==> src/rtl/alu_arbiter_if.sv <==
// rtl/alu_arbiter_if.sv - request/response and ALU-side signal bundle for alu_arbiter (stats under ALU_ARB_STATS_EN)
interface alu_arbiter_if #(
  parameter int WORD_W = 32,
  parameter int OP_W   = 4,
  parameter int STAT_W = 16
);
  logic              req0_valid, req0_ready, req1_valid, req1_ready;
  logic [OP_W-1:0]   req0_op, req1_op;
  logic [WORD_W-1:0] req0_a, req0_b, req1_a, req1_b;
  logic              rsp0_valid, rsp0_ready, rsp1_valid, rsp1_ready;
  logic [WORD_W-1:0] rsp0_data, rsp1_data;
  logic [2:0]        rsp0_flags, rsp1_flags;
  logic [OP_W-1:0]   alu_op;
  logic [WORD_W-1:0] alu_porta, alu_portb, alu_out;
  logic              alu_neg, alu_ovf, alu_zero;
`ifdef ALU_ARB_STATS_EN
  logic [STAT_W-1:0] stat_gnt0, stat_gnt1, stat_busy;

  modport slave (
    input  req0_valid, req0_op, req0_a, req0_b, req1_valid, req1_op, req1_a, req1_b,
    output req0_ready, req1_ready,
    output rsp0_valid, rsp0_data, rsp0_flags, rsp1_valid, rsp1_data, rsp1_flags,
    input  rsp0_ready, rsp1_ready,
    output alu_op, alu_porta, alu_portb,
    input  alu_out, alu_neg, alu_ovf, alu_zero,
    output stat_gnt0, stat_gnt1, stat_busy
  );
  modport master (
    output req0_valid, req0_op, req0_a, req0_b, req1_valid, req1_op, req1_a, req1_b,
    input  req0_ready, req1_ready,
    input  rsp0_valid, rsp0_data, rsp0_flags, rsp1_valid, rsp1_data, rsp1_flags,
    output rsp0_ready, rsp1_ready,
    input  alu_op, alu_porta, alu_portb,
    output alu_out, alu_neg, alu_ovf, alu_zero,
    input  stat_gnt0, stat_gnt1, stat_busy
  );
`else
  modport slave (
    input  req0_valid, req0_op, req0_a, req0_b, req1_valid, req1_op, req1_a, req1_b,
    output req0_ready, req1_ready,
    output rsp0_valid, rsp0_data, rsp0_flags, rsp1_valid, rsp1_data, rsp1_flags,
    input  rsp0_ready, rsp1_ready,
    output alu_op, alu_porta, alu_portb,
    input  alu_out, alu_neg, alu_ovf, alu_zero
  );
  modport master (
    output req0_valid, req0_op, req0_a, req0_b, req1_valid, req1_op, req1_a, req1_b,
    input  req0_ready, req1_ready,
    input  rsp0_valid, rsp0_data, rsp0_flags, rsp1_valid, rsp1_data, rsp1_flags,
    output rsp0_ready, rsp1_ready,
    input  alu_op, alu_porta, alu_portb,
    output alu_out, alu_neg, alu_ovf, alu_zero
  );
`endif
endinterface

==> src/rtl/alu_arbiter.sv <==
// rtl/alu_arbiter.sv - round-robin sharing of one combinational ALU between two requesters
// Optional saturating statistics counters are enabled by defining ALU_ARB_STATS_EN.
module alu_arbiter #(
  parameter int WORD_W = 32,
  parameter int OP_W   = 4,
  parameter int STAT_W = 16
) (
  input  logic          CLK,
  input  logic          nRST,
  alu_arbiter_if.slave  bus
);
  typedef enum logic [1:0] {IDLE, EXEC, RESP} state_t;

  state_t            r_state;
  logic              r_last_grant, r_gnt;
  logic [OP_W-1:0]   r_op;
  logic [WORD_W-1:0] r_a, r_b, r_data;
  logic [2:0]        r_flags;

  logic w_win1, w_accept, w_rsp_ready, w_resp;

  // Ready is gated by nRST so an asserted reset shows no ready even with valids held high.
  assign w_win1      = bus.req1_valid && (!bus.req0_valid || !r_last_grant);
  assign w_accept    = nRST && (r_state == IDLE) && (bus.req0_valid || bus.req1_valid);
  assign w_resp      = (r_state == RESP);
  assign w_rsp_ready = r_gnt ? bus.rsp1_ready : bus.rsp0_ready;

  assign bus.req0_ready = w_accept && !w_win1;
  assign bus.req1_ready = w_accept && w_win1;
  assign bus.rsp0_valid = w_resp && !r_gnt;
  assign bus.rsp1_valid = w_resp && r_gnt;
  assign bus.rsp0_data  = r_data;
  assign bus.rsp1_data  = r_data;
  assign bus.rsp0_flags = r_flags;
  assign bus.rsp1_flags = r_flags;
  assign bus.alu_op     = r_op;
  assign bus.alu_porta  = r_a;
  assign bus.alu_portb  = r_b;

  always_ff @(posedge CLK or negedge nRST) begin
    if (!nRST) begin
      r_state      <= IDLE;
      r_last_grant <= 1'b1;
      r_gnt        <= 1'b0;
      r_op         <= '0;
      r_a          <= '0;
      r_b          <= '0;
      r_data       <= '0;
      r_flags      <= '0;
    end else begin
      case (r_state)
        IDLE: if (w_accept) begin
          r_gnt        <= w_win1;
          r_last_grant <= w_win1;
          r_op         <= w_win1 ? bus.req1_op : bus.req0_op;
          r_a          <= w_win1 ? bus.req1_a  : bus.req0_a;
          r_b          <= w_win1 ? bus.req1_b  : bus.req0_b;
          r_state      <= EXEC;
        end
        EXEC: begin
          r_data  <= bus.alu_out;
          r_flags <= {bus.alu_neg, bus.alu_ovf, bus.alu_zero};
          r_state <= RESP;
        end
        RESP: if (w_rsp_ready) r_state <= IDLE;
        default: r_state <= IDLE;
      endcase
    end
  end

`ifdef ALU_ARB_STATS_EN
  logic [STAT_W-1:0] r_stat_gnt0, r_stat_gnt1, r_stat_busy;

  always_ff @(posedge CLK or negedge nRST) begin
    if (!nRST) begin
      r_stat_gnt0 <= '0;
      r_stat_gnt1 <= '0;
      r_stat_busy <= '0;
    end else begin
      if (bus.req0_ready && r_stat_gnt0 != '1) r_stat_gnt0 <= r_stat_gnt0 + STAT_W'(1);
      if (bus.req1_ready && r_stat_gnt1 != '1) r_stat_gnt1 <= r_stat_gnt1 + STAT_W'(1);
      if (r_state != IDLE && r_stat_busy != '1) r_stat_busy <= r_stat_busy + STAT_W'(1);
    end
  end

  assign bus.stat_gnt0 = r_stat_gnt0;
  assign bus.stat_gnt1 = r_stat_gnt1;
  assign bus.stat_busy = r_stat_busy;
`endif
endmodule

==> src/flat_wrapper.sv <==
// flat-port wrapper written by rule: the top's interface ports become plain ports
module alu_arbiter_flat 
#(
  parameter int WORD_W = 32,
  parameter int OP_W   = 4,
  parameter int STAT_W = 16
)
  (CLK, nRST, bus_req0_valid, bus_req0_op, bus_req0_a, bus_req0_b, bus_req1_valid, bus_req1_op, bus_req1_a, bus_req1_b, bus_req0_ready, bus_req1_ready, bus_rsp0_valid, bus_rsp0_data, bus_rsp0_flags, bus_rsp1_valid, bus_rsp1_data, bus_rsp1_flags, bus_rsp0_ready, bus_rsp1_ready, bus_alu_op, bus_alu_porta, bus_alu_portb, bus_alu_out, bus_alu_neg, bus_alu_ovf, bus_alu_zero);
  alu_arbiter_if #(.WORD_W(WORD_W), .OP_W(OP_W), .STAT_W(STAT_W)) bus_i ();
  input  logic CLK;
  input  logic nRST;
  input wire logic [$bits(bus_i.req0_valid)-1:0] bus_req0_valid;
  input wire logic [$bits(bus_i.req0_op)-1:0] bus_req0_op;
  input wire logic [$bits(bus_i.req0_a)-1:0] bus_req0_a;
  input wire logic [$bits(bus_i.req0_b)-1:0] bus_req0_b;
  input wire logic [$bits(bus_i.req1_valid)-1:0] bus_req1_valid;
  input wire logic [$bits(bus_i.req1_op)-1:0] bus_req1_op;
  input wire logic [$bits(bus_i.req1_a)-1:0] bus_req1_a;
  input wire logic [$bits(bus_i.req1_b)-1:0] bus_req1_b;
  output wire logic [$bits(bus_i.req0_ready)-1:0] bus_req0_ready;
  output wire logic [$bits(bus_i.req1_ready)-1:0] bus_req1_ready;
  output wire logic [$bits(bus_i.rsp0_valid)-1:0] bus_rsp0_valid;
  output wire logic [$bits(bus_i.rsp0_data)-1:0] bus_rsp0_data;
  output wire logic [$bits(bus_i.rsp0_flags)-1:0] bus_rsp0_flags;
  output wire logic [$bits(bus_i.rsp1_valid)-1:0] bus_rsp1_valid;
  output wire logic [$bits(bus_i.rsp1_data)-1:0] bus_rsp1_data;
  output wire logic [$bits(bus_i.rsp1_flags)-1:0] bus_rsp1_flags;
  input wire logic [$bits(bus_i.rsp0_ready)-1:0] bus_rsp0_ready;
  input wire logic [$bits(bus_i.rsp1_ready)-1:0] bus_rsp1_ready;
  output wire logic [$bits(bus_i.alu_op)-1:0] bus_alu_op;
  output wire logic [$bits(bus_i.alu_porta)-1:0] bus_alu_porta;
  output wire logic [$bits(bus_i.alu_portb)-1:0] bus_alu_portb;
  input wire logic [$bits(bus_i.alu_out)-1:0] bus_alu_out;
  input wire logic [$bits(bus_i.alu_neg)-1:0] bus_alu_neg;
  input wire logic [$bits(bus_i.alu_ovf)-1:0] bus_alu_ovf;
  input wire logic [$bits(bus_i.alu_zero)-1:0] bus_alu_zero;
  assign bus_i.req0_valid = bus_req0_valid;
  assign bus_i.req0_op = bus_req0_op;
  assign bus_i.req0_a = bus_req0_a;
  assign bus_i.req0_b = bus_req0_b;
  assign bus_i.req1_valid = bus_req1_valid;
  assign bus_i.req1_op = bus_req1_op;
  assign bus_i.req1_a = bus_req1_a;
  assign bus_i.req1_b = bus_req1_b;
  assign bus_req0_ready = bus_i.req0_ready;
  assign bus_req1_ready = bus_i.req1_ready;
  assign bus_rsp0_valid = bus_i.rsp0_valid;
  assign bus_rsp0_data = bus_i.rsp0_data;
  assign bus_rsp0_flags = bus_i.rsp0_flags;
  assign bus_rsp1_valid = bus_i.rsp1_valid;
  assign bus_rsp1_data = bus_i.rsp1_data;
  assign bus_rsp1_flags = bus_i.rsp1_flags;
  assign bus_i.rsp0_ready = bus_rsp0_ready;
  assign bus_i.rsp1_ready = bus_rsp1_ready;
  assign bus_alu_op = bus_i.alu_op;
  assign bus_alu_porta = bus_i.alu_porta;
  assign bus_alu_portb = bus_i.alu_portb;
  assign bus_i.alu_out = bus_alu_out;
  assign bus_i.alu_neg = bus_alu_neg;
  assign bus_i.alu_ovf = bus_alu_ovf;
  assign bus_i.alu_zero = bus_alu_zero;
  alu_arbiter #(.WORD_W(WORD_W), .OP_W(OP_W), .STAT_W(STAT_W)) u_core (.CLK(CLK), .nRST(nRST), .bus(bus_i));
endmodule
==> config.mk <==
export PLATFORM = asap7
export DESIGN_NAME = alu_arbiter_flat
export DESIGN_NICKNAME = d
export VERILOG_FILES = /design/src/rtl/alu_arbiter_if.sv /design/src/rtl/alu_arbiter.sv /design/src/flat_wrapper.sv
export SDC_FILE = /design/constraint.sdc
export NUM_CORES = 1
export LEC_CHECK = 0
export ABC_AREA = 1
export ABC_CLOCK_PERIOD_IN_PS = 320
export BUFFER_PORTS_ARGS = -buffer_cell BUFx3_ASAP7_75t_R
export CAP_MARGIN = 15
export CORE_ASPECT_RATIO = 0.9
export CORE_MARGIN = 1
export CORE_UTILIZATION = 35
export CORNER = BC
export DETAILED_ROUTE_END_ITERATION = 10
export PLACE_DENSITY = 0.66
export SLEW_MARGIN = 25
export SYNTH_ARGS = -nofsm -noshare
export SYNTH_HDL_FRONTEND = slang
export SYNTH_SLANG_ARGS = --single-unit
==> constraint.sdc <==
# times in ps, capacitances in fF
create_clock -name CLK -period 320 [get_ports CLK]
set_input_delay 64 -clock CLK [delete_from_list [all_inputs] [get_ports CLK]]
set_output_delay 64 -clock CLK [all_outputs]
set_load 1 [all_outputs]
==> results.cfg, run 1 <==
[sta]
max_slew.worst_pin.slew_ps = 201.8
rsz0062_at_grt = false
slew_violations = 0
skew_ps = 3.476
max-slew-margin-rel_pct = 36.94
fmax_ghz = 3.572
setup_violations = 0
hold_violations = 0
setup_tns_ps = 0
post-route-period-util_pct = 87.48
min_period_ps = 279.9

[power_and_ir_drop]
p_per_area_nw_per_um2 = 23120
p_total_mw = 3.002
p_leak_nw = 65.30
vdd_drop_max_mv = 3.836

[place]
hpwl_um = 1799
gp_congestion = 0.5488
dp_cells = 1256
io_buffers = 318

[synthesis]
yosys.area.top_type = DFFASRHQNx1
ys_top_cells_by_area = DFFASRHQNx1 (42%), OAI21x1 (17%), NAND2x1 (16%)
synth-xor-area-share_pct = 0
yosysTopAreaCellShare_pct = 42.28
yosysMostFrequentCell = INVx1
ys_types = 13
syn-cell-area_um2 = 95.94
synth-async-reset-ratio_pct = 100.0
yosys_register_bits = 107
synth-simple-area-share_pct = 22.67
yosys_warnings = 1
seq_area_frac_synth_pct = 42.28
synth_comb_area_leader = simple AND/OR/NAND/NOR gates
syn_avg_cell_area_um2 = 0.1217
synth.top_cells.by_count = INVx1 (176), NAND2x1 (174), OAI21x1 (141)
synthCells = 788
synth_compound_area_share_pct = 20.96
synth_ff_type = DFFASRHQNx1
synth_fa_ha_area_share_pct = 0

[final_layout]
nFillCells = 1469
final_layout_size_suffix_gt1_share_pct = 33.25
nets = 1333
antennaDiodeCount = 0
area_growth_pct = 35.35
layout.cells.non_filler = 1275

[drt]
vias_per_cell = 5.787
dr.pass1.iters = 4
drc_errors = 0
wl_per_cell_um = 1.857
wl_m2_um = 915
ant_nets = 0
drt_iter0_markers = 114
vias = 7378
dr_wl_m4_um = 342
highest_layer = M5
routed_wl_um = 2368
wl_m3_um = 963

[min_path]
hold_class = in -> async

[clock_tree]
cts-root-buf = BUFx4
clock-sinks = 107
cts-buffers-inserted = 9
postCtsSetupBuffers = 0
h-tree-depth = 3
clock_latency_ps = 50
clk_pin_slew_ps = 25
cts_tree = done
cts_buffer_depth = 2

[die]
die_height_um = 17.71
die_w_um = 19.45
core-area_um2 = 267.6
start_util_pct = 35.85
dieArea_um2 = 344.4
fp-row-count = 57
ios = 319

[worst_setup_path]
critical_path_class = reg -> out
cp-start-kind = register
cp.arrival_ps = 216
critPathRequiredTime_ps = 256
end_kind = output port
cp_max_fo = 17

[grt]
grt_pass1_vias = 7102
grt_max_degree = 106
grt_usage_pct = 8.448
grt_pass1_wl_um = 3726
overflow = 0

[run_status]
status = completed

[run]
cap_violations = 0
-- final timing paths --
path | from | endpoint | slack, ps | cells past startpoint
max | u_core.r_state[0] | bus_req1_ready | 40 | 5
min in group CLK | bus_req1_a[27] | u_core.bus.alu_porta[27] | 21 | 3
max reg2reg | u_core.r_state[0] | u_core.bus.alu_porta[0] | 89 | 5
max in group asynchronous | nRST | u_core.bus.alu_op[2] | 191 | 4
min reg2reg | u_core.r_last_grant | u_core.r_last_grant | 43 | 1
min | nRST | u_core.bus.rsp0_data[27] | 13 | 2
-- per-stage QoR --
| step | hold WS, ps | setup slack, ps | util (%) | cell area (µm²) |
|---|---|---|---|---|
| CTS | 0.2413 | 39.54 | 48.26 | 129.1 |
| global placement | 43.84 | 70.17 | 47.51 | 127.1 |
| finish | 13.14 | 40.06 | 48.52 | 129.8 |
| global route | 9.196 | 27.62 | 48.52 | 129.8 |
| detailed placement | 43.48 | 70.14 | 47.51 | 127.1 |
| floorplan | 38.21 | 96.73 | - | 100.6 |
-- worst max-delay path, stage by stage, from the launching register on --
cell and delay, ps:
DFFASRHQNx1 55, NAND2x2 17, NOR2x2 30, NAND2x1 30, INVx1 10, BUFx3 14
-- metal layers --
metal | vias up | track usage, %
M4 | 143 | 5.455
M2 | 3812 | 18.88
M6 | 0 | 0
M5 | 0 | 3.326
M3 | 506 | 14.49
M7 | - | 0
M1 | 2917 | -
-- placed cells by master (no fill, tap or decap) --
cell type / Yosys / layout
AO21x1: 1 / 1
NOR2x2: 1 / 1
AND2x2: 2 / 2
BUFx4: 0 / 9
NOR2x1: 70 / 70
CKINVDCx5p33: 0 / 1
CKINVDCx6p67: 0 / 1
OR2x2: 1 / 1
INVx4: 0 / 1
BUFx3: 1 / 321
OA21x2: 35 / 35
BUFx16f: 0 / 2
BUFx6f: 0 / 6
OAI21x1: 141 / 141
TIEHIx1: 1 / 107
INVx5: 0 / 1
NAND2x1: 174 / 173
DFFASRHQNx1: 107 / 107
INVx3: 0 / 2
INVx1: 176 / 176
NAND2x2: 0 / 1
BUFx2: 78 / 2
-- state kept, by name (all words and copies together), names as in the netlist --
signal                 cells
u_core.bus.rsp0_data      32
u_core.r_state             2
u_core.bus.alu_op          4
u_core.bus.alu_portb      32
u_core.r_last_grant        1
u_core.r_gnt               1
u_core.bus.rsp0_flags      3
u_core.bus.alu_porta      32
-- report_power, final --
part,total [mW],switching (mW),internal (mW)
registers,0.986,0.115,0.871
clock network,0.272,0.185,0.0872
logic,1.74,0.901,0.843
total,3.00,1.20,1.80
-- cell families after synthesis --
kind of cell,count (synthesis)
buffers and inverters,255
DFF,107
other,1
AOI/OAI and AO/OA,177
and+or+nand+nor,248
-- timing repair --
action | in CTS | in global routing
endpoints found under the hold margin | 0 | 2
resized for setup | 0 | 0
hold buffers | 0 | 1
-- layout make-up --
type | count | area (µm²) | share of cell area, %
multi-input cells | 425 | 41.92 | 32.28
flip-flops and latches | 107 | 40.56 | 31.24
repair buffers | 330 | 29.67 | 22.85
inverters | 176 | 7.698 | 5.929
tie cells | 107 | 4.680 | 3.604
well taps | 114 | 3.324 | 2.560
clock inverters | 6 | 1.006 | 0.7748
clock buffers | 10 | 0.9914 | 0.7635
(Power assumes the default switching activity.)
==> run 2: changes to the inputs <==
--- a/config.mk
+++ b/config.mk
@@ -11,10 +11,10 @@
 export CAP_MARGIN = 15
 export CORE_ASPECT_RATIO = 0.9
 export CORE_MARGIN = 1
-export CORE_UTILIZATION = 35
+export CORE_UTILIZATION = 54
 export CORNER = BC
 export DETAILED_ROUTE_END_ITERATION = 10
-export PLACE_DENSITY = 0.66
+export PLACE_DENSITY = 0.92
 export SLEW_MARGIN = 25
 export SYNTH_ARGS = -nofsm -noshare
 export SYNTH_HDL_FRONTEND = slang
==> run 2 against run 1 <==
  * Non-clock buffer count fell by 4
  * Sequential share of layout area rose by 0.44 points
  * First-iteration DRC count grew 57%
  * Clock power is 3% higher
  * Die area decreased by 32%
  * Cell area fell by 1.4%
  * Sequential power is 0.5% higher
  * Routed wire length is 6.7% lower
  * Critical path depth did not move
  * Register-to-register slack lost 11 ps
  * Final cell count down 2.0%
  * Highest routed layer unchanged
  * Count of clock-buffer cells in the layout unchanged
  * Critical endpoint unchanged
==> results.cfg, run 2 (synthesized netlist as in run 1, its figures left out) <==
[clock_tree]
clk_pin_slew_ps = 26
cts-resized-gates = 0
postCtsSetupBuffers = 0
cts_buffer_depth = 2
cts-buffers-inserted = 9
cts_tree = done
h-tree-depth = 3
clock-sinks = 107
cts-root-buf = BUFx4
hold_buffers = 0
clock_latency_ps = 49

[worst_setup_path]
cp.arrival_ps = 185
reg2reg_slack_ps = 78
critPathRequiredTime_ps = 256
reg2reg_to = u_core.bus.alu_portb[1]
cp_max_fo = 4
crit_path_cell_trace = NAND2x2 -> NOR2x2 -> NAND2x1 -> INVx1 -> BUFx3
regToRegStartpoint = u_core.r_last_grant
reg2regPathDepth = 5
crit_slowest_cell = DFFASRHQNx1
max_stage_delay_ps = 56
critical_path_class = reg -> out
cp-start-kind = register
end_kind = output port
crit_start = u_core.r_state[0]

[sta]
max-slew-margin-rel_pct = 27.94
slew_violations = 0
min_period_ps = 249.1
setup_tns_ps = 0
fmax_ghz = 4.014
skew_ps = 3.414
hold_violations = 0
post-route-period-util_pct = 77.86
max_slew.worst_pin.slew_ps = 230.6
hold_ws_ps = 21.20
rsz0062_at_grt = false
setup_violations = 0

[power_and_ir_drop]
p_total_mw = 2.999
p_per_area_nw_per_um2 = 23420
vdd_drop_max_mv = 6.398
p_leak_nw = 64.59

[drt]
wl_m3_um = 968
wl_m2_um = 689
wl_per_cell_um = 1.769
ant_nets = 0
drt_iter0_markers = 179
vias_per_cell = 5.998
dr.pass1.iters = 3
dr_wl_m4_um = 406
routed_wl_um = 2210
vias = 7491
drc_errors = 0

[place]
placed_cell_area_um2 = 126.4
hpwl_um = 1745
gp_congestion = 0.5724
io_buffers = 318

[final_layout]
stdcell_area_um2 = 128.0
nets = 1329
area_growth_pct = 33.45
final_layout_size_suffix_gt1_share_pct = 33.02
layout_common_cells = BUFx3 (321), INVx1 (176), NAND2x1 (173), OAI21x1 (141)
final_common_cell = BUFx3
fin_util_pct = 73.70
antennaDiodeCount = 0

[die]
die_w_um = 16.05
ios = 319
dieArea_um2 = 235.0
die_height_um = 14.64
start_util_pct = 55.23
core-area_um2 = 173.7
fp-row-count = 46

[min_path]
min_to = u_core.bus.alu_porta[7]
min_path_cells = 3
hold_start = bus_req1_a[7]
hold_class = in -> reg

[grt]
grt_pass1_vias = 7121
grt_max_degree = 108
grt_pass1_wl_um = 3448
grt_usage_pct = 11.47
overflow = 0

[run]
cap_violations = 0

[run_status]
status = completed
==> run 2: changes by cell type in the layout (fill, tap and decap cells not counted) <==
cell,delta
BUFx16f,-2
BUFx2,-2
BUFx6f,-1
BUFx8,+1
CKINVDCx5p33,-1
CKINVDCx6p67,-1
INVx3,-2
INVx4,+1
INVx5,+3
==> run 2: routing by layer <==
| metal | part of all wire, % | global-route usage (%) | vias to the layer above |
|---|---|---|---|
| M5 | 6.7 | 4.929 | 0 |
| M1 | - | - | 2909 |
| M7 | 0 | 0 | - |
| M2 | 31 | 23.62 | 3797 |
| M4 | 18 | 7.462 | 152 |
| M3 | 44 | 20.95 | 633 |
| M6 | 0 | 0 | 0 |
==> run 2: metrics by stage <==
stage	instances	setup slack, ps
floorplan	894	96.73
detailed placement	1233	84.96
global placement	1233	89.98
CTS	1249	70.51
global route	1249	63.47
finish	1249	70.85
==> run 2: worst max path at each step <==
stage                              endpoint  cells after the start
global route                 bus_req1_ready                      5
global placement    u_core.bus.alu_portb[6]                      7
finish                       bus_req1_ready                      5
detailed placement  u_core.bus.alu_portb[2]                      7
CTS                          bus_req1_ready                      5
floorplan                    bus_req0_ready                      5
==> run 2: power by group <==
| group | leakage (nW) | total, mW | internal, mW | switching [mW] |
|---|---|---|---|---|
| clock network | 1.29 | 0.279 | 0.0966 | 0.183 |
| logic | 50.7 | 1.73 | 0.832 | 0.896 |
| registers | 12.6 | 0.991 | 0.872 | 0.119 |
| total | 64.6 | 3.00 | 1.80 | 1.20 |
==> run 2: critical path: cells and delay by family, from the launching register on <==
kind | cells | cell delay, ps
buffers and inverters | 2 | 23
flip-flops | 1 | 56
AND/OR/NAND/NOR | 3 | 55
==> run 2: final cells by class <==
class                           instances  area, µm²
Clock inverter                          6     0.5832
Tap cell                               92      2.683
Inverter                              176      7.698
Sequential cell                       107      40.56
Clock buffer                           10      1.094
Multi-Input combinational cell        425      41.92
Timing Repair Buffer                  326      28.81
Fill cell                             860      45.68
Tie cell                              107      4.680
